This run uses the ASAP7 PDK with modified .lib files. The gates' delay, capacitance and power values were changed, so the results differ from those of the original ASAP7. The other PDK files (.lef, .gds, wire RC) are unchanged.

[config.mk]
export PLATFORM = asap7
export DESIGN_NAME = muldiv_unit_flat
export DESIGN_NICKNAME = d
export VERILOG_FILES = /design/src/rtl/muldiv_unit_if.sv /design/src/rtl/muldiv_unit.sv /design/src/flat_wrapper.sv
export SDC_FILE = /design/constraint.sdc
export NUM_CORES = 1
export LEC_CHECK = 0
export BUFFER_PORTS_ARGS = -buffer_cell BUFx3_ASAP7_75t_R
export CORE_MARGIN = 3
export CORE_UTILIZATION = 63
export CORNER = TC
export DETAILED_ROUTE_END_ITERATION = 10
export MAX_ROUTING_LAYER = M5
export PLACE_DENSITY = 0.86
export SYNTH_ARGS = -nofsm -noshare
export SYNTH_HDL_FRONTEND = slang
export SYNTH_SLANG_ARGS = --single-unit
export TC_NLDM_LIB_FILES = /design/modified/asap7sc7p5t_AO_RVT_TT_nldm_211120.lib /design/modified/asap7sc7p5t_INVBUF_RVT_TT_nldm_220122.lib /design/modified/asap7sc7p5t_OA_RVT_TT_nldm_211120.lib /design/modified/asap7sc7p5t_SIMPLE_RVT_TT_nldm_211120.lib /design/modified/asap7sc7p5t_SEQ_RVT_TT_nldm_220123.lib
[constraint.sdc]
# times in ps, capacitances in fF
create_clock -name clk -period 3080 [get_ports clk]
set_input_delay 616 -clock clk [delete_from_list [all_inputs] [get_ports clk]]
set_output_delay 616 -clock clk [all_outputs]
set_load 3 [all_outputs]
[src/rtl/muldiv_unit_if.sv]
// Operand/request and writeback bundle between the pipeline and the RV32M multiply/divide unit.
interface muldiv_unit_if #(
  parameter int XLEN = 32
);
  logic            start;
  logic            kill;
  logic [2:0]      funct3;
  logic [XLEN-1:0] rs1_data;
  logic [XLEN-1:0] rs2_data;
  logic [4:0]      rd_in;
  logic            busy;
  logic            done;
  logic            wb_we;
  logic [4:0]      wb_rd;
  logic [XLEN-1:0] result;

  modport master (
    output start, kill, funct3, rs1_data, rs2_data, rd_in,
    input  busy, done, wb_we, wb_rd, result
  );

  modport slave (
    input  start, kill, funct3, rs1_data, rs2_data, rd_in,
    output busy, done, wb_we, wb_rd, result
  );
endinterface

[src/rtl/muldiv_unit.sv]
// Iterative RV32M multiply/divide unit: shift-add multiply, restoring divide, one op in flight.
// Define MULDIV_FAST_MUL_EN to replace the iterative multiply with a single-cycle product.
module muldiv_unit #(
  parameter int XLEN = 32
) (
  input logic         clk,
  input logic         rst,
  muldiv_unit_if.slave bus
);
  typedef enum logic [1:0] {S_IDLE, S_RUN, S_FIN} state_t;

  state_t          r_state;
  logic [2:0]      r_op;
  logic [4:0]      r_rd;
  logic [4:0]      r_cnt;
  logic [XLEN-1:0] r_hi, r_lo, r_b;
  logic            r_neg_p, r_neg_r;
  logic            r_busy, r_done;
  logic [XLEN-1:0] r_result;

  // Operand decode on the live request; only used while idle.
  logic            w_a_sgn, w_b_sgn, w_a_neg, w_b_neg;
  logic [XLEN-1:0] w_a_mag, w_b_mag;
  logic            w_div0, w_ovf, w_quick;
  logic [XLEN-1:0] w_quick_res;

  assign w_a_sgn = (bus.funct3 == 3'd1) || (bus.funct3 == 3'd2) ||
                   (bus.funct3 == 3'd4) || (bus.funct3 == 3'd6);
  assign w_b_sgn = (bus.funct3 == 3'd1) || (bus.funct3 == 3'd4) || (bus.funct3 == 3'd6);
  assign w_a_neg = w_a_sgn & bus.rs1_data[XLEN-1];
  assign w_b_neg = w_b_sgn & bus.rs2_data[XLEN-1];
  assign w_a_mag = w_a_neg ? -bus.rs1_data : bus.rs1_data;
  assign w_b_mag = w_b_neg ? -bus.rs2_data : bus.rs2_data;
  assign w_div0  = bus.funct3[2] && (bus.rs2_data == '0);
  assign w_ovf   = ((bus.funct3 == 3'd4) || (bus.funct3 == 3'd6)) &&
                   (bus.rs1_data == {1'b1, {(XLEN-1){1'b0}}}) && (bus.rs2_data == '1);

`ifdef MULDIV_FAST_MUL_EN
  logic [2*XLEN-1:0] w_fast_mag, w_fast_s;
  assign w_fast_mag = {{XLEN{1'b0}}, w_a_mag} * {{XLEN{1'b0}}, w_b_mag};
  assign w_fast_s   = (w_a_neg ^ w_b_neg) ? -w_fast_mag : w_fast_mag;
  assign w_quick    = w_div0 || w_ovf || !bus.funct3[2];
`else
  assign w_quick    = w_div0 || w_ovf;
`endif

  always_comb begin
    // NOTE: default first so every path assigns and no latch is inferred.
    w_quick_res = '0;
    if (w_div0)
      w_quick_res = bus.funct3[1] ? bus.rs1_data : '1;
    else if (w_ovf)
      w_quick_res = bus.funct3[1] ? '0 : {1'b1, {(XLEN-1){1'b0}}};
`ifdef MULDIV_FAST_MUL_EN
    else if (!bus.funct3[2])
      w_quick_res = (bus.funct3 == 3'd0) ? w_fast_s[XLEN-1:0] : w_fast_s[2*XLEN-1:XLEN];
`endif
  end

  // One radix-2 step. Multiply: {hi,lo} shifts right, multiplier in lo.
  // Divide: remainder in hi, dividend shifts out of lo as quotient shifts in.
  logic [XLEN:0]     w_msum, w_dtrial, w_ddiff;
  logic [XLEN-1:0]   w_next_hi, w_next_lo, w_rem_s, w_quo_s;
  logic [2*XLEN-1:0] w_prod, w_prod_s;
  logic [XLEN-1:0]   w_final;

  assign w_msum   = {1'b0, r_hi} + (r_lo[0] ? {1'b0, r_b} : '0);
  assign w_dtrial = {r_hi, r_lo[XLEN-1]};
  assign w_ddiff  = w_dtrial - {1'b0, r_b};

  always_comb begin
    w_next_hi = w_msum[XLEN:1];
    w_next_lo = {w_msum[0], r_lo[XLEN-1:1]};
    if (r_op[2]) begin
      w_next_hi = w_ddiff[XLEN] ? w_dtrial[XLEN-1:0] : w_ddiff[XLEN-1:0];
      w_next_lo = {r_lo[XLEN-2:0], ~w_ddiff[XLEN]};
    end
  end

  assign w_prod   = {w_next_hi, w_next_lo};
  assign w_prod_s = r_neg_p ? -w_prod : w_prod;
  assign w_quo_s  = r_neg_p ? -w_next_lo : w_next_lo;
  assign w_rem_s  = r_neg_r ? -w_next_hi : w_next_hi;

  always_comb begin
    w_final = w_prod_s[2*XLEN-1:XLEN];
    if (r_op[2])
      w_final = r_op[1] ? w_rem_s : w_quo_s;
    else if (r_op[1:0] == 2'd0)
      w_final = w_prod_s[XLEN-1:0];
  end

  // NOTE: sequential state uses non-blocking assignments so every register sees pre-edge values.
  always_ff @(posedge clk or posedge rst) begin
    if (rst) begin
      r_state  <= S_IDLE;
      r_op     <= '0;
      r_rd     <= '0;
      r_cnt    <= '0;
      r_hi     <= '0;
      r_lo     <= '0;
      r_b      <= '0;
      r_neg_p  <= 1'b0;
      r_neg_r  <= 1'b0;
      r_busy   <= 1'b0;
      r_done   <= 1'b0;
      r_result <= '0;
    end else begin
      case (r_state)
        S_IDLE: begin
          r_done <= 1'b0;
          if (bus.start && !bus.kill) begin
            r_op    <= bus.funct3;
            r_rd    <= bus.rd_in;
            r_cnt   <= '0;
            r_neg_p <= w_a_neg ^ w_b_neg;
            r_neg_r <= w_a_neg;
            if (w_quick) begin
              r_state  <= S_FIN;
              r_done   <= 1'b1;
              r_result <= w_quick_res;
            end else begin
              r_state <= S_RUN;
              r_busy  <= 1'b1;
              r_hi    <= '0;
              r_lo    <= bus.funct3[2] ? w_a_mag : w_b_mag;
              r_b     <= bus.funct3[2] ? w_b_mag : w_a_mag;
            end
          end
        end
        S_RUN: begin
          if (bus.kill) begin
            r_state <= S_IDLE;
            r_busy  <= 1'b0;
          end else begin
            r_hi  <= w_next_hi;
            r_lo  <= w_next_lo;
            r_cnt <= r_cnt + 5'd1;
            if (r_cnt == 5'(XLEN-1)) begin
              r_state  <= S_FIN;
              r_busy   <= 1'b0;
              r_done   <= 1'b1;
              r_result <= w_final;
            end
          end
        end
        S_FIN: begin
          r_state <= S_IDLE;
          r_done  <= 1'b0;
        end
        default: r_state <= S_IDLE;
      endcase
    end
  end

  // A flush landing in the completion cycle suppresses the writeback.
  assign bus.busy   = r_busy;
  assign bus.done   = r_done & ~bus.kill;
  assign bus.wb_we  = r_done & ~bus.kill;
  assign bus.wb_rd  = r_rd;
  assign bus.result = r_result;
endmodule

[src/flat_wrapper.sv]
// flat-port wrapper written by rule: the top's interface ports become plain ports
module muldiv_unit_flat 
#(
  parameter int XLEN = 32
)
  (clk, rst, bus_start, bus_kill, bus_funct3, bus_rs1_data, bus_rs2_data, bus_rd_in, bus_busy, bus_done, bus_wb_we, bus_wb_rd, bus_result);
  muldiv_unit_if #(.XLEN(XLEN)) bus_i ();
  input logic clk;
  input logic rst;
  input wire logic [$bits(bus_i.start)-1:0] bus_start;
  input wire logic [$bits(bus_i.kill)-1:0] bus_kill;
  input wire logic [$bits(bus_i.funct3)-1:0] bus_funct3;
  input wire logic [$bits(bus_i.rs1_data)-1:0] bus_rs1_data;
  input wire logic [$bits(bus_i.rs2_data)-1:0] bus_rs2_data;
  input wire logic [$bits(bus_i.rd_in)-1:0] bus_rd_in;
  output wire logic [$bits(bus_i.busy)-1:0] bus_busy;
  output wire logic [$bits(bus_i.done)-1:0] bus_done;
  output wire logic [$bits(bus_i.wb_we)-1:0] bus_wb_we;
  output wire logic [$bits(bus_i.wb_rd)-1:0] bus_wb_rd;
  output wire logic [$bits(bus_i.result)-1:0] bus_result;
  assign bus_i.start = bus_start;
  assign bus_i.kill = bus_kill;
  assign bus_i.funct3 = bus_funct3;
  assign bus_i.rs1_data = bus_rs1_data;
  assign bus_i.rs2_data = bus_rs2_data;
  assign bus_i.rd_in = bus_rd_in;
  assign bus_busy = bus_i.busy;
  assign bus_done = bus_i.done;
  assign bus_wb_we = bus_i.wb_we;
  assign bus_wb_rd = bus_i.wb_rd;
  assign bus_result = bus_i.result;
  muldiv_unit #(.XLEN(XLEN)) u_core (.clk(clk), .rst(rst), .bus(bus_i));
endmodule
[asap7_excerpts/config.mk]
# Excerpt of asap7/config.mk
# A value set with ?= is a default, which the design's own settings replace.
export DONT_USE_CELLS          = *x1p*_ASAP7* *xp*_ASAP7*
export DONT_USE_CELLS          += SDF* ICG*
export IO_PLACER_H             ?= M4
export IO_PLACER_V             ?= M5
export PLACE_DENSITY ?= 0.60
export MIN_ROUTING_LAYER       ?= M2
export MIN_CLK_ROUTING_LAYER   ?= M4
export MAX_ROUTING_LAYER       ?= M7
[asap7_excerpts/tech.lef]
# Excerpt of asap7/lef/asap7_tech_1x_201209.lef
LAYER M1
  TYPE ROUTING ;
  DIRECTION VERTICAL ;
  PITCH 0.036 ;
  WIDTH 0.018 ;
END M1
LAYER M2
  TYPE ROUTING ;
  DIRECTION HORIZONTAL ;
  WIDTH 0.018 ;
  PITCH 0.045 0.036 ;
END M2
LAYER M3
  TYPE ROUTING ;
  DIRECTION VERTICAL ;
  PITCH 0.036 ;
  WIDTH 0.018 ;
END M3
LAYER M4
  TYPE ROUTING ;
  DIRECTION HORIZONTAL ;
  PITCH 0.048 ;
  WIDTH 0.024 ;
END M4
LAYER M5
  TYPE ROUTING ;
  DIRECTION VERTICAL ;
  PITCH 0.048 ;
  WIDTH 0.024 ;
END M5
LAYER M6
  TYPE ROUTING ;
  DIRECTION HORIZONTAL ;
  PITCH 0.064 ;
  WIDTH 0.032 ;
END M6
LAYER M7
  TYPE ROUTING ;
  DIRECTION VERTICAL ;
  PITCH 0.064 ;
  WIDTH 0.032 ;
  TYPE ROUTING ;
  DIRECTION VERTICAL ;
END M7
# Excerpt of asap7/lef/asap7sc7p5t_28_R_1x_220121a.lef
SITE asap7sc7p5t
  CLASS CORE ;
  SIZE 0.054 BY 0.270 ;
END asap7sc7p5t
[asap7_excerpts/setRC.tcl]
# Excerpt of asap7/setRC.tcl
# kohm/um and fF/um, for estimates until the routed wires are extracted.
set_layer_rc -layer M2 -resistance 4.62311E-02 -capacitance 1.84542E-01
set_layer_rc -layer M3 -resistance 3.63251E-02 -capacitance 1.53955E-01
set_layer_rc -layer M4 -resistance 2.03083E-02 -capacitance 1.89434E-01
set_layer_rc -layer M5 -resistance 1.93005E-02 -capacitance 1.71593E-01
set_layer_rc -layer M6 -resistance 1.18619E-02 -capacitance 1.76146E-01
set_layer_rc -layer M7 -resistance 1.25311E-02 -capacitance 1.47030E-01
set_wire_rc -signal -resistance 3.23151E-02 -capacitance 1.73323E-01
set_wire_rc -clock -resistance 5.13971E-02 -capacitance 1.44549E-01
[asap7_excerpts/modified/cells.lib]
/* modified .lib (not the original values) */
/* An excerpt, not the whole library; the values are the modified ones that the flow read. Cells:
   for some kinds of gate, the type with the most instances after synthesis (run 1). It also covers
   part of the worst setup path after synthesis (run 1). Some of that path's arcs have their delay
   table, with only the index points near the path's slews and loads. Of an arc's conditions, only
   those that set its delay on the path are kept. The other tables are samples, cut to their first
   index points. All files have the units and conditions of the first. Other cells, attributes and
   tables are omitted. */
/* /design/modified/asap7sc7p5t_AO_RVT_TT_nldm_211120.lib (modified) */
library (asap7sc7p5t_AO_RVT_TT_nldm_211120) {
  delay_model : table_lookup;
  capacitive_load_unit (1,ff);
  leakage_power_unit : "1pW";
  time_unit : "1ps";
  voltage_unit : "1V";
  nom_voltage : 0.7;
  lu_table_template (delay_template_7x7_x1) {
    variable_1 : input_net_transition;
    variable_2 : total_output_net_capacitance;
  }
  power_lut_template (power_template_7x7_x1) {
    variable_1 : input_transition_time;
    variable_2 : total_output_net_capacitance;
  }
  cell (AO21x1_ASAP7_75t_R) {
    area : 0.08748;
    leakage_power () {
      value : 196.559;
    }
    pin (Y) {
      direction : output;
      function : "(A1 * A2) + (B)";
      internal_power () {
        related_pin : "B";
        when : "(!A1 * !A2)";
        rise_power (power_template_7x7_x1) {
          index_1 ("5, 10, 20");
          index_2 ("0.72, 1.44, 2.88");
          values ( \
            "0.0697397, 0.0725369, 0.074827", \
            "0.0668693, 0.0695085, 0.0718828", \
            "0.0640568, 0.0662812, 0.0692774" \
          );
        }
      }
    }
    pin (A1) {
      direction : input;
      capacitance : 0.611627;
    }
    pin (A2) {
      direction : input;
      capacitance : 0.627022;
    }
    pin (B) {
      direction : input;
      capacitance : 0.627811;
    }
  }
  cell (AOI21x1_ASAP7_75t_R) {
    area : 0.11664;
    pin (Y) {
      direction : output;
      function : "(!A1 * !B) + (!A2 * !B)";
      timing () {
        related_pin : "B";
        timing_sense : negative_unate;
        timing_type : combinational;
        when : "(A1 * !A2)";
        cell_rise (delay_template_7x7_x1) {
          index_1 ("10, 20, 40, 80");
          index_2 ("0.36, 0.72");
          values ( \
            "13.9113, 15.868", \
            "17.6541, 20.0888", \
            "22.7308, 25.8795", \
            "29.3019, 33.6134" \
          );
        }
      }
    }
    pin (A1) {
      direction : input;
      capacitance : 1.22377;
    }
    pin (A2) {
      direction : input;
      capacitance : 1.05962;
    }
    pin (B) {
      direction : input;
      capacitance : 1.24781;
    }
  }
}
/* /design/modified/asap7sc7p5t_INVBUF_RVT_TT_nldm_220122.lib (modified) */
library (asap7sc7p5t_INVBUF_RVT_TT_nldm_211120) {
  lu_table_template (delay_template_7x7_x1) {
    variable_1 : input_net_transition;
    variable_2 : total_output_net_capacitance;
  }
  cell (BUFx2_ASAP7_75t_R) {
    area : 0.0729;
    leakage_power () {
      value : 238.745;
    }
    pin (Y) {
      direction : output;
      function : "A";
    }
    pin (A) {
      direction : input;
      capacitance : 0.721277;
    }
  }
  cell (BUFx3_ASAP7_75t_R) {
    area : 0.08748;
    pin (Y) {
      direction : output;
      function : "A";
      timing () {
        related_pin : "A";
        timing_sense : positive_unate;
        timing_type : combinational;
        cell_fall (delay_template_7x7_x1) {
          index_1 ("10, 20");
          index_2 ("5.76, 11.52, 23.04");
          values ( \
            "35.2692, 44.9445, 63.3557", \
            "40.5606, 49.9903, 68.3846" \
          );
        }
      }
    }
    pin (A) {
      direction : input;
      capacitance : 0.849947;
    }
  }
  cell (INVx1_ASAP7_75t_R) {
    area : 0.04374;
    leakage_power () {
      value : 87.9931;
    }
    pin (Y) {
      direction : output;
      function : "!A";
      timing () {
        related_pin : "A";
        timing_sense : negative_unate;
        timing_type : combinational;
        cell_fall (delay_template_7x7_x1) {
          index_1 ("20, 40");
          index_2 ("0.72, 1.44, 2.88");
          values ( \
            "13.1379, 17.3866, 23.9222", \
            "17.2497, 23.1694, 31.9582" \
          );
        }
      }
    }
    pin (A) {
      direction : input;
      capacitance : 0.725316;
    }
  }
}
/* /design/modified/asap7sc7p5t_OA_RVT_TT_nldm_211120.lib (modified) */
library (asap7sc7p5t_OA_RVT_TT_nldm_211120) {
  lu_table_template (delay_template_7x7_x1) {
    variable_1 : input_net_transition;
    variable_2 : total_output_net_capacitance;
  }
  cell (OA211x2_ASAP7_75t_R) {
    area : 0.11664;
    leakage_power () {
      value : 232.916;
    }
    pin (Y) {
      direction : output;
      function : "(A1 * B * C) + (A2 * B * C)";
      timing () {
        related_pin : "A2";
        timing_sense : positive_unate;
        timing_type : combinational;
        cell_fall (delay_template_7x7_x1) {
          index_1 ("20, 40");
          index_2 ("1.44, 2.88");
          values ( \
            "52.6164, 58.4291", \
            "62.4074, 68.148" \
          );
        }
      }
    }
    pin (A1) {
      direction : input;
      capacitance : 0.551544;
    }
    pin (A2) {
      direction : input;
      capacitance : 0.584106;
    }
    pin (B) {
      direction : input;
      capacitance : 0.445008;
    }
    pin (C) {
      direction : input;
      capacitance : 0.457033;
    }
  }
}
/* /design/modified/asap7sc7p5t_SIMPLE_RVT_TT_nldm_211120.lib (modified) */
library (asap7sc7p5t_SIMPLE_RVT_TT_nldm_211120) {
  lu_table_template (delay_template_7x7_x1) {
    variable_1 : input_net_transition;
    variable_2 : total_output_net_capacitance;
  }
  power_lut_template (power_template_7x7_x1) {
    variable_1 : input_transition_time;
    variable_2 : total_output_net_capacitance;
  }
  cell (AND2x2_ASAP7_75t_R) {
    area : 0.08748;
    leakage_power () {
      value : 160.271;
    }
    pin (Y) {
      direction : output;
      function : "(A * B)";
      timing () {
        related_pin : "B";
        timing_sense : positive_unate;
        timing_type : combinational;
        cell_fall (delay_template_7x7_x1) {
          index_1 ("20, 40");
          index_2 ("2.88, 5.76, 11.52");
          values ( \
            "36.8016, 43.9165, 56.8649", \
            "45.6019, 52.6948, 65.7463" \
          );
        }
      }
    }
    pin (A) {
      direction : input;
      capacitance : 0.613824;
    }
    pin (B) {
      direction : input;
      capacitance : 0.668429;
    }
  }
  cell (MAJx2_ASAP7_75t_R) {
    area : 0.13122;
    leakage_power () {
      value : 263.499;
    }
    pin (Y) {
      direction : output;
      function : "(A * B) + (A * C) + (B * C)";
      timing () {
        related_pin : "A";
        timing_sense : positive_unate;
        timing_type : combinational;
        cell_rise (delay_template_7x7_x1) {
          index_1 ("5, 10");
          index_2 ("1.44, 2.88, 5.76");
          values ( \
            "30.7472, 36.2032, 45.467", \
            "32.8402, 38.2853, 47.5487" \
          );
        }
      }
    }
    pin (A) {
      direction : input;
      capacitance : 0.651404;
    }
    pin (B) {
      direction : input;
      capacitance : 1.2292;
    }
    pin (C) {
      direction : input;
      capacitance : 1.04532;
    }
  }
  cell (NAND2x1_ASAP7_75t_R) {
    area : 0.08748;
    leakage_power () {
      value : 134.116;
    }
    pin (Y) {
      direction : output;
      function : "(!A) + (!B)";
      timing () {
        related_pin : "A";
        timing_sense : negative_unate;
        timing_type : combinational;
        cell_rise (delay_template_7x7_x1) {
          index_1 ("5, 10, 20");
          index_2 ("0.72, 1.44, 2.88");
          values ( \
            "9.85825, 12.6742, 18.1667", \
            "11.4879, 14.3963, 19.8704", \
            "14.9632, 17.8168, 23.3587" \
          );
        }
      }
    }
    pin (A) {
      direction : input;
      capacitance : 1.38626;
    }
    pin (B) {
      direction : input;
      capacitance : 1.38646;
    }
  }
  cell (NOR2x1_ASAP7_75t_R) {
    area : 0.08748;
    leakage_power () {
      value : 74.6771;
    }
    pin (Y) {
      direction : output;
      function : "(!A * !B)";
      timing () {
        related_pin : "B";
        timing_sense : negative_unate;
        timing_type : combinational;
        cell_rise (delay_template_7x7_x1) {
          index_1 ("40, 80, 160");
          index_2 ("0.72, 1.44");
          values ( \
            "19.281, 25.1091", \
            "24.4774, 32.4203", \
            "31.0774, 41.6742" \
          );
        }
      }
    }
    pin (A) {
      direction : input;
      capacitance : 1.01137;
    }
    pin (B) {
      direction : input;
      capacitance : 1.02735;
    }
  }
  cell (OR3x1_ASAP7_75t_R) {
    area : 0.08748;
    leakage_power () {
      value : 139.289;
    }
    pin (Y) {
      direction : output;
      function : "(A) + (B) + (C)";
    }
    pin (A) {
      direction : input;
      capacitance : 0.863603;
    }
    pin (B) {
      direction : input;
      capacitance : 0.807471;
    }
    pin (C) {
      direction : input;
      capacitance : 0.807888;
    }
  }
  cell (OR4x1_ASAP7_75t_R) {
    area : 0.10206;
    pin (Y) {
      direction : output;
      function : "(A) + (B) + (C) + (D)";
      timing () {
        related_pin : "D";
        timing_sense : positive_unate;
        timing_type : combinational;
        cell_fall (delay_template_7x7_x1) {
          index_1 ("10, 20, 40");
          index_2 ("2.88, 5.76, 11.52");
          values ( \
            "48.3407, 59.393, 79.099", \
            "50.2253, 61.2706, 80.98", \
            "53.5922, 64.6341, 84.3385" \
          );
        }
      }
    }
    pin (A) {
      direction : input;
      capacitance : 0.870416;
    }
    pin (B) {
      direction : input;
      capacitance : 0.805708;
    }
    pin (C) {
      direction : input;
      capacitance : 0.799754;
    }
    pin (D) {
      direction : input;
      capacitance : 0.828159;
    }
  }
  cell (TIEHIx1_ASAP7_75t_R) {
    area : 0.04374;
    leakage_power () {
      value : 1.19249;
    }
    pin (H) {
      direction : output;
      function : "1";
    }
  }
  cell (XNOR2x2_ASAP7_75t_R) {
    area : 0.16038;
    leakage_power () {
      value : 260.191;
    }
    pin (Y) {
      direction : output;
      function : "(A * B) + (!A * !B)";
      timing () {
        related_pin : "A";
        timing_sense : positive_unate;
        timing_type : combinational;
        when : "B";
        cell_rise (delay_template_7x7_x1) {
          index_1 ("5, 10");
          index_2 ("1.44, 2.88, 5.76");
          values ( \
            "22.3441, 26.115, 32.5908", \
            "23.5222, 27.2926, 33.7697" \
          );
        }
      }
      internal_power () {
        related_pin : "B";
        when : "!A";
        rise_power (power_template_7x7_x1) {
          index_1 ("5, 10");
          index_2 ("1.44, 2.88");
          values ( \
            "0.313402, 0.318419", \
            "0.310868, 0.315677" \
          );
        }
      }
    }
    pin (A) {
      direction : input;
      capacitance : 1.23527;
    }
    pin (B) {
      direction : input;
      capacitance : 1.19424;
    }
  }
}
/* /design/modified/asap7sc7p5t_SEQ_RVT_TT_nldm_220123.lib (modified) */
library (asap7sc7p5t_SEQ_RVT_TT_nldm_220123) {
  lu_table_template (delay_template_7x7) {
    variable_1 : input_net_transition;
    variable_2 : total_output_net_capacitance;
  }
  power_lut_template (passive_power_template_7x1) {
    variable_1 : input_transition_time;
  }
  cell (DFFASRHQNx1_ASAP7_75t_R) {
    area : 0.37908;
    leakage_power () {
      value : 346.266;
    }
    pin (QN) {
      direction : output;
      function : "IQN";
      timing () {
        related_pin : "CLK";
        timing_sense : non_unate;
        timing_type : rising_edge;
        cell_rise (delay_template_7x7) {
          index_1 ("5, 10, 20");
          index_2 ("0.72, 1.44, 2.88");
          values ( \
            "61.0303, 67.2024, 77.3519", \
            "63.0827, 69.2528, 79.4092", \
            "67.0757, 73.2663, 83.4117" \
          );
        }
      }
    }
    pin (CLK) {
      direction : input;
      capacitance : 0.45827;
      internal_power () {
        when : "(!D * !RESETN * !SETN * !QN)";
        rise_power (passive_power_template_7x1) {
          index_1 ("5, 10, 20");
          values ( \
            "0.165549, 0.163747, 0.160721" \
          );
        }
      }
    }
    pin (D) {
      direction : input;
      capacitance : 0.556062;
    }
    pin (RESETN) {
      direction : input;
      capacitance : 0.732392;
    }
    pin (SETN) {
      direction : input;
      capacitance : 1.06866;
    }
    ff (IQN,IQNN) {
      clear : "!SETN";
      clocked_on : "CLK";
      next_state : "!D";
      preset : "!RESETN";
    }
  }
}
Results with the modified .lib:
; Cells and area after synthesis (run 1), for the excerpt's cell types
[synth_cells_by_type]
columns = cell_type, n, area_um2
row1 = AO21x1, 274, 23.970
row2 = XNOR2x2, 217, 34.802
row3 = AND2x2, 193, 16.884
row4 = BUFx2, 185, 13.486
row5 = INVx1, 183, 8.004
row6 = OA211x2, 151, 17.613
row7 = DFFASRHQNx1, 147, 55.725
row8 = NAND2x1, 141, 12.335
row9 = OR3x1, 106, 9.273
row10 = AOI21x1, 99, 11.547
row11 = NOR2x1, 88, 7.698
row12 = OR4x1, 53, 5.409
row13 = MAJx2, 34, 4.461
row14 = BUFx3, 18, 1.575
row15 = TIEHIx1, 1, 0.044
row16 = types not in the excerpt (37), 811, 97.686
row17 = total, 2701, 320.512

; Cell delays on the worst setup path before layout (run 1)
; No wires, ideal clock.
[synth_launch]
kind = input-to-reg
port_arrival_ps = 616.0
[synth_arcs]
columns = cell_type, pins, edge_in_out, in_slew_ps, output_load_fF, arc_delay_ps, out_arrival_ps
row1 = OR5x1, E->Y, fall->fall, 0.0, 2.27, 53.1, 669.1
row2 = OR4x1, D->Y, fall->fall, 27.4, 2.98, 51.9, 721.0
row3 = OR4x1, D->Y, fall->fall, 29.4, 2.98, 52.2, 773.2
row4 = OR4x1, D->Y, fall->fall, 29.5, 3.54, 54.4, 827.5
row5 = OR5x1, E->Y, fall->fall, 33.0, 2.89, 62.4, 889.9
row6 = OR4x1, D->Y, fall->fall, 31.6, 3.63, 55.1, 945.0
row7 = OR4x1, D->Y, fall->fall, 33.6, 3.58, 55.2, 1000.2
row8 = OR4x1, D->Y, fall->fall, 33.3, 5.64, 63.0, 1063.2
row9 = NOR2x1, B->Y, fall->rise, 46.4, 1.39, 25.9, 1089.1
row10 = INVx1, A->Y, rise->fall, 32.0, 1.30, 19.8, 1108.9
row11 = OA21x2, B->Y, fall->fall, 21.5, 0.85, 31.7, 1140.6
row12 = BUFx3, A->Y, fall->fall, 13.8, 7.12, 39.5, 1180.1
row13 = AND2x2, B->Y, fall->fall, 29.7, 3.20, 41.8, 1221.9
row14 = OA211x2, A2->Y, fall->fall, 21.5, 2.16, 56.3, 1278.2
row15 = BUFx2, A->Y, fall->fall, 27.1, 4.91, 47.6, 1325.8
row16 = BUFx2, A->Y, fall->fall, 30.7, 4.38, 48.0, 1373.8
row17 = OA211x2, B->Y, fall->fall, 28.4, 1.25, 62.9, 1436.7
row18 = AOI21x1, B->Y, fall->rise, 21.9, 0.56, 19.5, 1456.2
[synth_capture]
arrival_time_ps = 1456.2
required_ps = 3048.8
setup_slack_ps = 1592.5

Results with the modified .lib:
==> qor.yml, run 1 <==
run_status:
  status: "finished clean"
layout:
  area_growth_syn_to_layout_pct: 4.90
  fin_nets: 2872
  nFillCells: 2493
  drive_gt1_share_pct: 40.2
  n_antenna_cell: 0
synth:
  seq_area_frac_synth_pct: 17.4
  ys_ff_latch: 147
  synthTopCellsByCount: "AO21x1 (274), XNOR2x2 (217), AND2x2 (193)"
  synth.most_common_cell: "AO21x1"
  syn_area_um2: 321
  synth_top_area_share_pct: 17.4
  ys.flop_type: "DFFASRHQNx1"
  netlist_instances: 2701
  syn_avg_cell_area_um2: 0.119
  synthTopCellsByArea: "DFFASRHQNx1 (17%), XNOR2x2 (11%), AO21x1 (7.5%)"
  synth.largest_area_cell: "DFFASRHQNx1"
  async_flop_share_pct: 100
  synth_warnings: 1
  ys_types: 52
die:
  die_y_um: 28.6
  num_rows: 82
  die-area_um2: 815
  dieWidth_um: 28.6
  start_util_pct: 64.3
  num_io_pins: 116
  core-area_um2: 499
worst_setup_path:
  criticalPathCategory: "primary input to flop"
  cp_max_fo: 41
  worstPathRequired_ps: 3177
  crit_arrival_ps: 1844
  start_kind: "primary input"
  endpoint_kind: "flop"
place:
  place_hpwl_um: 7420
  placement.io_buffers: 115
  pre_cts_slack_ps: 1253
  gp_congestion: 0.792
clock_tree:
  clockBufferDepth: 2
  path_clk_slew_ps: 21
  cts_resized: 0
  cts_tree: "built"
  cts_root_buffer: "BUFx8"
  cts_max_level: 4
  insertion_delay_ps: 146
  cts_setup_buffers: 0
  cts_num_sinks: 147
  cts_hold_buf: 0
  cts_buffers: 17
grt:
  overflow: 0
  grt_max_degree: 95
  grt_pass1_wl_um: 14200
  grt_pass1_vias: 24200
  grt_util_all_layers_pct: 17.6
timing:
  rsz0062_at_grt: "no"
  max_freq_mhz: 572
  maxSlewHeadroom_pct: 9.83
  hold_viol: 0
  layout_setup_ws_ps: 1333
  fin_setup_tns_ps: 0
  period_needed_ps: 1747
  period_share_pct: 56.7
  skew_ps: 17.0
  drv_slew: 0
  worst_pin_slew_ps: 289
  setup_viol: 0
power:
  power.density_mw_per_mm2: 1990
  ir_drop_uv: 785
  p_leak_nw: 372
  total_power_uw: 669
route:
  drc_errors: 0
  via_per_inst: 9.52
  drt_wl_total_um: 9710
  drt-initial-drc-count: 990
  avgRoutedWirePerCell_um: 3.27
  detail-route-antenna-nets: 0
  vias: 28300
  first_pass_iters: 4
flow_run:
  max-cap-violations: 0
worst_hold_path:
  min_path_type: "flop to flop"
## power breakdown
group	internal (mW)	total (mW)	switching (mW)
Clock	0.0356	0.0678	0.0322
Sequential	0.0461	0.0945	0.0483
Combinational	0.195	0.507	0.312
Total	0.277	0.669	0.392
## worst max-delay path, stage by stage
cell     delay [ps]
BUFx3            33
OR5x1            56
OR4x1            54
OR4x1            55
OR4x1            57
OR5x1            65
OR4x1            57
OR4x1            58
OR4x1            67
NOR2x1           29
INVx1            22
OA21x2           56
AND2x2          123
OA211x2         179
BUFx3           114
OA211x2         126
AOI21x1          22
## path summary, 6_finish.rpt
check / slack (ps) / startpoint / endpoint / depth (start not counted)
max: 1333 / bus_rs2_data[0] / u_core.r_lo[10] / 17
min: 72 / u_core.bus.result[17] / u_core.bus.result[17] / 1
max reg2reg: 1736 / u_core.r_hi[24] / u_core.bus.result[31] / 16
min reg2reg: 72 / u_core.bus.result[17] / u_core.bus.result[17] / 1
max in group asynchronous: 2369 / rst / u_core.r_b[29] / 3
min in group asynchronous: 500 / rst / u_core.r_b[8] / 2
## sequential cells by signal, indices dropped and copies added (netlist names)
register / count
u_core.bus.result: 32
u_core.r_b: 32
u_core.r_hi: 32
u_core.r_lo: 32
u_core.bus.wb_rd: 5
u_core.r_cnt: 5
u_core.r_op: 3
u_core.r_state: 2
u_core.bus.busy: 1
u_core.r_done: 1
u_core.r_neg_p: 1
u_core.r_neg_r: 1
## metal layers
| layer | wire [µm] | track usage (%) | part of all wire, % | up-vias |
|---|---|---|---|---|
| M1 | - | - | - | 9776 |
| M2 | 2690 | 28.7 | 28 | 15000 |
| M3 | 4690 | 27.5 | 48 | 3192 |
| M4 | 1930 | 6.05 | 20 | 306 |
| M5 | 397 | 3.66 | 4.1 | 0 |
| M6 | 0 | - | 0 | 0 |
| M7 | 0 | - | 0 | - |
## through the flow
stage	utilization, %	area, µm²	instances	hold slack (ps)
after global routing	67.4	336	2971	73.5
after global placement	65.8	328	2939	72.9
after detailed placement	65.8	328	2939	73.2
after CTS	67.4	336	2971	72.4
final	67.4	336	2971	72.3
after floorplan	-	327	2847	70.5
## layout make-up
class	count	area, µm²	area share (%)
Timing Repair Buffer	139	12.3	3.67
Clock buffer	24	7.26	2.16
Clock inverter	8	0.977	0.291
Sequential cell	147	55.7	16.6
Multi-Input combinational cell	2154	240	71.5
Inverter	188	8.44	2.51
Tap cell	164	4.78	1.42
Tie cell	147	6.43	1.91
## logic make-up (layout without fill, tap and decap cells)
logic type               count (synthesis)  count (layout)  synth area share, %
AND/OR/NAND/NOR                        945             945                 27.4
adder cells (fa/ha/maj)                 36              36                 1.52
XOR/XNOR                               258             258                 12.9
flip-flops                             147             147                 17.4
AO/OA/AOI/OAI                          915             915                 33.1
buffers and inverters                  399             359                 7.64
other                                    1             147               0.0136
## layout by cell type (no fill, tap or decap), drive strengths merged, types with 4 or more instances in the layout
master     instances
DFFASRHQN        147
XOR2              40
AO211             17
NOR2              88
AO32              29
OR2               95
MAJ               34
XNOR2            218
OR4               54
OA221              4
INV              195
AO31              16
NAND2            141
TIEHI            147
AND4              50
AND2             194
AOI221             8
OA21             146
OR5               30
AOI211            16
OA211            151
OR3              107
AO21             274
OAI21             49
NOR3              11
AOI22             10
NAND3             15
OA22               9
OAI22             30
BUF              163
AND5              24
OA31               7
AOI21             99
AO22              10
AO33               9
AO221             27
AND3             136
No activity file was read; power rests on OpenSTA's default activity.
==> run 2: changes to the inputs <==
==> constraint.sdc (replaced) <==
# times in ps, capacitances in fF
create_clock -name clk -period 1740 [get_ports clk]
set_input_delay 348 -clock clk [delete_from_list [all_inputs] [get_ports clk]]
set_output_delay 348 -clock clk [all_outputs]
set_load 3 [all_outputs]
Results with the modified .lib:
==> run 2 against run 1 <==
Clock skew fell by 4.3 ps. Die area did not move. Core utilization fell by 0.097 points. Clock-buffer cell count rose by 2.
==> qor.yml, run 2 (synthesis results as in run 1) <==
route:
  drt_wl_total_um: 9620  # was 9710 µm
  detail-route-antenna-nets: 0  # unchanged
  via_per_inst: 9.53  # was 9.52
  wl_m3_um: 4650  # was 4690 µm
  wl_m2_um: 2730  # was 2690 µm
  avgRoutedWirePerCell_um: 3.23  # was 3.27 µm
  m4_length_um: 1850  # was 1930 µm
  vias: 28300  # about the same
  drc_errors: 0  # unchanged
  first_pass_iters: 4  # unchanged
  drt-initial-drc-count: 1002  # was 990
worst_setup_path:
  criticalPathCategory: "flop to flop"  # was primary input to flop
  crit_arrival_ps: 1438  # was 1844 ps
  endpoint_kind: "flop"  # unchanged
  ff2ff_setup_slack_ps: 415  # was 1736 ps
  cp_max_fo: 17  # was 41
  worstPathRequired_ps: 1853  # was 3177 ps
  start_kind: "flop"  # was primary input
layout:
  area_growth_syn_to_layout_pct: 4.75  # was 4.90%
  fin_util_pct: 67.3  # was 67.4%
  n_antenna_cell: 0  # unchanged
  nFillCells: 2460  # was 2,493
  drive_gt1_share_pct: 40.3  # was 40.2%
  multi_input_area_um2: 240  # unchanged
  fin_nets: 2876  # was 2,872
  fin_cells: 2974  # was 2,971
  final_area_um2: 336  # about the same
  seqCellArea_um2: 55.7  # unchanged
  final_cell_mix: "AO21x1 (272), XNOR2x2 (217), AND2x2 (193)"  # unchanged
  layout_commonest_cell: "AO21x1"  # unchanged
place:
  place_hpwl_um: 7430  # was 7420 µm
  place_inst: 2943  # was 2,939
  pre_cts_slack_ps: 338  # was 1253 ps
  placement.io_buffers: 115  # unchanged
  place_area_um2: 328  # about the same
  gp_congestion: 0.773  # was 0.792
timing:
  max_freq_mhz: 754
  hold_slack_ps: 71.8  # was 72.3 ps
  rsz0062_at_grt: "no"  # unchanged
  setup_viol: 0  # unchanged
  period_needed_ps: 1325
  layout_setup_ws_ps: 415  # was 1333 ps
  worst_pin_slew_ps: 279  # was 289 ps
  drv_slew: 0  # unchanged
  fin_setup_tns_ps: 0  # unchanged
  period_share_pct: 76.2
  hold_viol: 0  # unchanged
  maxSlewHeadroom_pct: 12.9  # was 9.83%
  skew_ps: 12.7  # was 17.0 ps
grt:
  grt_util_all_layers_pct: 17.5  # was 17.6%
  grt_max_degree: 84  # was 95
  grt_pass1_wl_um: 14100  # was 14,200 µm
  grt_pass1_vias: 23900  # was 24,200
  overflow: 0  # unchanged
clock_tree:
  path_clk_slew_ps: 22  # was 21 ps
  clockBufferDepth: 2  # unchanged
  cts_max_level: 4  # unchanged
  insertion_delay_ps: 141  # was 146 ps
  cts_root_buffer: "BUFx8"  # unchanged
  cts_resized: 0  # unchanged
  cts_buffers: 17  # unchanged
  cts_tree: "built"  # unchanged
  cts_hold_buf: 0  # unchanged
  cts_setup_buffers: 0  # unchanged
  cts_num_sinks: 147  # unchanged
die:
  start_util_pct: 64.3  # unchanged
  num_io_pins: 116  # unchanged
  dieWidth_um: 28.6  # unchanged
  num_rows: 82  # unchanged
  die-area_um2: 815  # unchanged
  core-area_um2: 499  # unchanged
  die_y_um: 28.6  # unchanged
power:
  power.density_mw_per_mm2: 3500  # was 1990 mW/mm²
  total_power_mw: 1.17  # was 669 µW
  p_leak_nw: 371  # was 372 nW
  ir_drop_uv: 1350  # was 785 µV
flow_run:
  max-cap-violations: 0  # unchanged
run_status:
  status: "finished clean"  # unchanged
worst_hold_path:
  min_path_type: "flop to flop"  # unchanged
[run 2: layout make-up]
type                       count  area share [%]
clock buffer                  26            2.05
tap                          164            1.42
sequential                   147            16.6
tie                          147            1.92
inverter                     188            2.51
clock inverter                 5           0.135
multi-input combinational   2154            71.6
timing repair buffer         143            3.80
[run 2: critical path: stages (launching register included)]
cell         delay (ps)
DFFASRHQNx1         145
INVx1                80
AO22x1               67
AO32x1               56
OR3x1                40
OA211x2              57
NOR2x1               77
OA21x2              110
XNOR2x2              81
AO221x1             100
AND4x2              101
AND4x1              127
OA211x2              81
OA211x2              44
OA21x2               33
OA211x2              49
OA22x2               40
[run 2: final timing paths]
kind                                  startpoint                     to  cells past startpoint
min reg2reg                u_core.bus.result[10]  u_core.bus.result[10]                      1
max in group asynchronous                    rst         u_core.r_b[29]                      3
min in group asynchronous                    rst          u_core.r_b[7]                      2
min                        u_core.bus.result[10]  u_core.bus.result[10]                      1
max                              u_core.r_hi[24]  u_core.bus.result[31]                     16
max reg2reg                      u_core.r_hi[24]  u_core.bus.result[31]                     16
[run 2: layer usage]
metal	vias up	share of wire [%]	global-route usage, %
M2	15000	28	28.7
M1	9783	-	-
M4	316	19	5.66
M5	0	4.0	3.50
M6	0	0	-
M7	-	0	-
M3	3224	48	27.3
[run 2: where the power goes]
part / switching, mW / leakage [nW] / internal [mW]
Sequential: 0.0840 / 31.2 / 0.0816
Clock: 0.0534 / 19.7 / 0.0579
Combinational: 0.552 / 320 / 0.345
==> run 3: changes to the inputs <==
--- a/config.mk
+++ b/config.mk
@@ -7,11 +7,11 @@
 export LEC_CHECK = 0
 export BUFFER_PORTS_ARGS = -buffer_cell BUFx3_ASAP7_75t_R
 export CORE_MARGIN = 3
-export CORE_UTILIZATION = 63
+export CORE_UTILIZATION = 57
 export CORNER = TC
 export DETAILED_ROUTE_END_ITERATION = 10
 export MAX_ROUTING_LAYER = M5
-export PLACE_DENSITY = 0.86
+export PLACE_DENSITY = 0.83
 export SYNTH_ARGS = -nofsm -noshare
 export SYNTH_HDL_FRONTEND = slang
 export SYNTH_SLANG_ARGS = --single-unit
==> constraint.sdc (replaced) <==
# times in ps, capacitances in fF
create_clock -name clk -period 1190 [get_ports clk]
set_input_delay 238 -clock clk [delete_from_list [all_inputs] [get_ports clk]]
set_output_delay 238 -clock clk [all_outputs]
set_load 3 [all_outputs]
Results with the modified .lib:
==> run 3 against run 2 <==
Critical path depth up 1. Register-to-register slack worse by 400 ps. Setup slack lost 400 ps. Design area increased by 1.6%. Core utilization is 5.2 points lower. First-iteration DRC count fell by 3.4%. Sequential share of layout area fell by 0.27 points. Clock power is 45% higher. Via count increased by 1.4%. Global-route usage down 0.78 points. Wire length up 3.6%. Sequential power is 23% higher. Largest cell class unchanged.
==> qor.yml, run 3 (synthesis results as in run 1) <==
worst_setup_path:
  worstPathRequired_ps: 1301  # was 1853 ps
  cpPeakStageDelay_ps: 130  # was 145 ps
  cpMostUsedCell: "OA211x2"  # unchanged
  start_kind: "flop"  # unchanged
  cpLargestDelayFamily: "compound AO/OA/AOI/OAI gates"  # unchanged
  crit_buf_inv: 1  # unchanged
  cp_max_fo: 15  # was 17
  crit_arrival_ps: 1291  # was 1438 ps
  endpoint_kind: "flop"  # unchanged
  crit_chain: "INVx1, FAx1, MAJx2, OA21x2, OA211x2, OAI21x1, AND2x4, OA21x2, XNOR2x2, AO221x1, AND4x2, AND4x1, OA211x2, OA211x2, OA21x2, OA211x2, OA22x2"  # was INVx1, AO22x1, AO32x1, OR3x1, OA211x2, NOR2x1, OA21x2, XNOR2x2, AO221x1, AND4x2, AND4x1, OA211x2, OA211x2, OA21x2, OA211x2, OA22x2
  critPathSlowestCell: "AND4x1"  # was DFFASRHQNx1
  criticalPathCategory: "flop to flop"  # unchanged
clock_tree:
  cts_hold_buf: 0  # unchanged
  insertion_delay_ps: 139  # was 141 ps
  cts_max_level: 4  # unchanged
  cts_num_sinks: 147  # unchanged
  cts_setup_buffers: 0  # unchanged
  path_clk_slew_ps: 23  # was 22 ps
  cts_buffers: 17  # unchanged
  clockBufferDepth: 2  # unchanged
  cts_root_buffer: "BUFx8"  # unchanged
  cts_resized: 0  # unchanged
  cts_tree: "built"  # unchanged
route:
  vias: 28700  # was 28,300
  drt-initial-drc-count: 968  # was 1,002
  via_per_inst: 9.45  # was 9.53
  avgRoutedWirePerCell_um: 3.28  # was 3.23 µm
  drt_wl_total_um: 9960  # was 9620 µm
  detail-route-antenna-nets: 0  # unchanged
  first_pass_iters: 5  # was 4
  drc_errors: 0  # unchanged
die:
  num_rows: 86  # was 82
  dieWidth_um: 29.7  # was 28.6 µm
  start_util_pct: 58.4  # was 64.3%
  core-area_um2: 549  # was 499 µm²
  die_y_um: 29.7  # was 28.6 µm
  num_io_pins: 116  # unchanged
  die-area_um2: 883  # was 815 µm²
timing:
  maxSlewHeadroom_pct: 17.8  # was 12.9%
  fin_setup_tns_ps: 0  # unchanged
  period_share_pct: 99.1  # was 76.2%
  layout_setup_ws_ps: 10.2  # was 415 ps
  skew_ps: 9.39  # was 12.7 ps
  max_freq_mhz: 848  # was 754 MHz
  setup_viol: 0  # unchanged
  worst_pin_slew_ps: 263  # was 279 ps
  rsz0062_at_grt: "no"  # unchanged
  hold_viol: 0  # unchanged
  drv_slew: 0  # unchanged
  period_needed_ps: 1180  # was 1325 ps
place:
  place_inst: 3009  # was 2,943
  place_area_um2: 334  # was 328 µm²
  placement.io_buffers: 115  # unchanged
  pre_cts_slack_ps: -9.44  # was 338 ps
  gp_congestion: 0.771  # was 0.773
  place_hpwl_um: 7830  # was 7430 µm
layout:
  final_cell_mix: "AO21x1 (271), XNOR2x2 (217), BUFx3 (194)"  # was AO21x1 (272), XNOR2x2 (217), AND2x2 (193)
  n_antenna_cell: 0  # unchanged
  fin_cells: 3040  # was 2,974
  drive_gt1_share_pct: 41.5  # was 40.3%
  area_growth_syn_to_layout_pct: 6.48  # was 4.75%
  layout_commonest_cell: "AO21x1"  # unchanged
  final_area_um2: 341  # was 336 µm²
  fin_nets: 2934  # was 2,876
  fin_util_pct: 62.1  # was 67.3%
grt:
  overflow: 0  # unchanged
  grt_pass1_vias: 24400  # was 23,900
  grt_pass1_wl_um: 14400  # was 14,100 µm
  grt_util_all_layers_pct: 16.7  # was 17.5%
  grt_max_degree: 86  # was 84
power:
  p_leak_nw: 385  # was 371 nW
  ir_drop_uv: 2330  # was 1350 µV
  power.density_mw_per_mm2: 5160  # was 3500 mW/mm²
run_status:
  status: "finished clean"  # unchanged
flow_run:
  max-cap-violations: 0  # unchanged
worst_hold_path:
  min_path_type: "flop to flop"  # unchanged
## run 3: metrics by stage
step	power [mW]	hold WS (ps)
floorplan	1.35	70.5
global placement	1.55	73.1
detailed placement	1.56	74.5
CTS	1.73	73.9
global route	1.80	76.1
finish	1.76	73.8
## run 3: layer usage
metal,up-vias,part of all wire [%],global-route usage (%),routed length [µm]
M2,15300,28,27.3,2820
M5,0,4.7,3.87,464
M3,3188,48,26.2,4790
M7,-,0,-,0
M1,9901,-,-,-
M4,371,19,4.91,1890
M6,0,0,-,0
## run 3: final timing paths
path,from,to,slack (ps),depth (start not counted)
max reg2reg,u_core.r_b[1],u_core.bus.result[31],10,17
max in group asynchronous,rst,u_core.r_hi[30],880,3
min reg2reg,u_core.bus.result[8],u_core.bus.result[8],74,1
max,u_core.r_b[1],u_core.bus.result[31],10,17
min,u_core.bus.result[8],u_core.bus.result[8],74,1
min in group asynchronous,rst,u_core.r_b[5],121,2
## run 3: where the power goes
part / total, mW / switching, mW / internal (mW)
Sequential: 0.205 / 0.0856 / 0.119
Clock: 0.161 / 0.0767 / 0.0841
Combinational: 1.39 / 0.870 / 0.524
Total: 1.76 / 1.03 / 0.728
## run 3: layout make-up
cell class | count | area, µm²
Clock buffer | 26 | 6.90
Clock inverter | 5 | 0.423
Fill cell | 2727 | 208
Inverter | 188 | 8.44
Multi-Input combinational cell | 2154 | 240
Sequential cell | 147 | 55.7
Tap cell | 172 | 5.02
Tie cell | 147 | 6.43
Timing Repair Buffer | 201 | 18.0
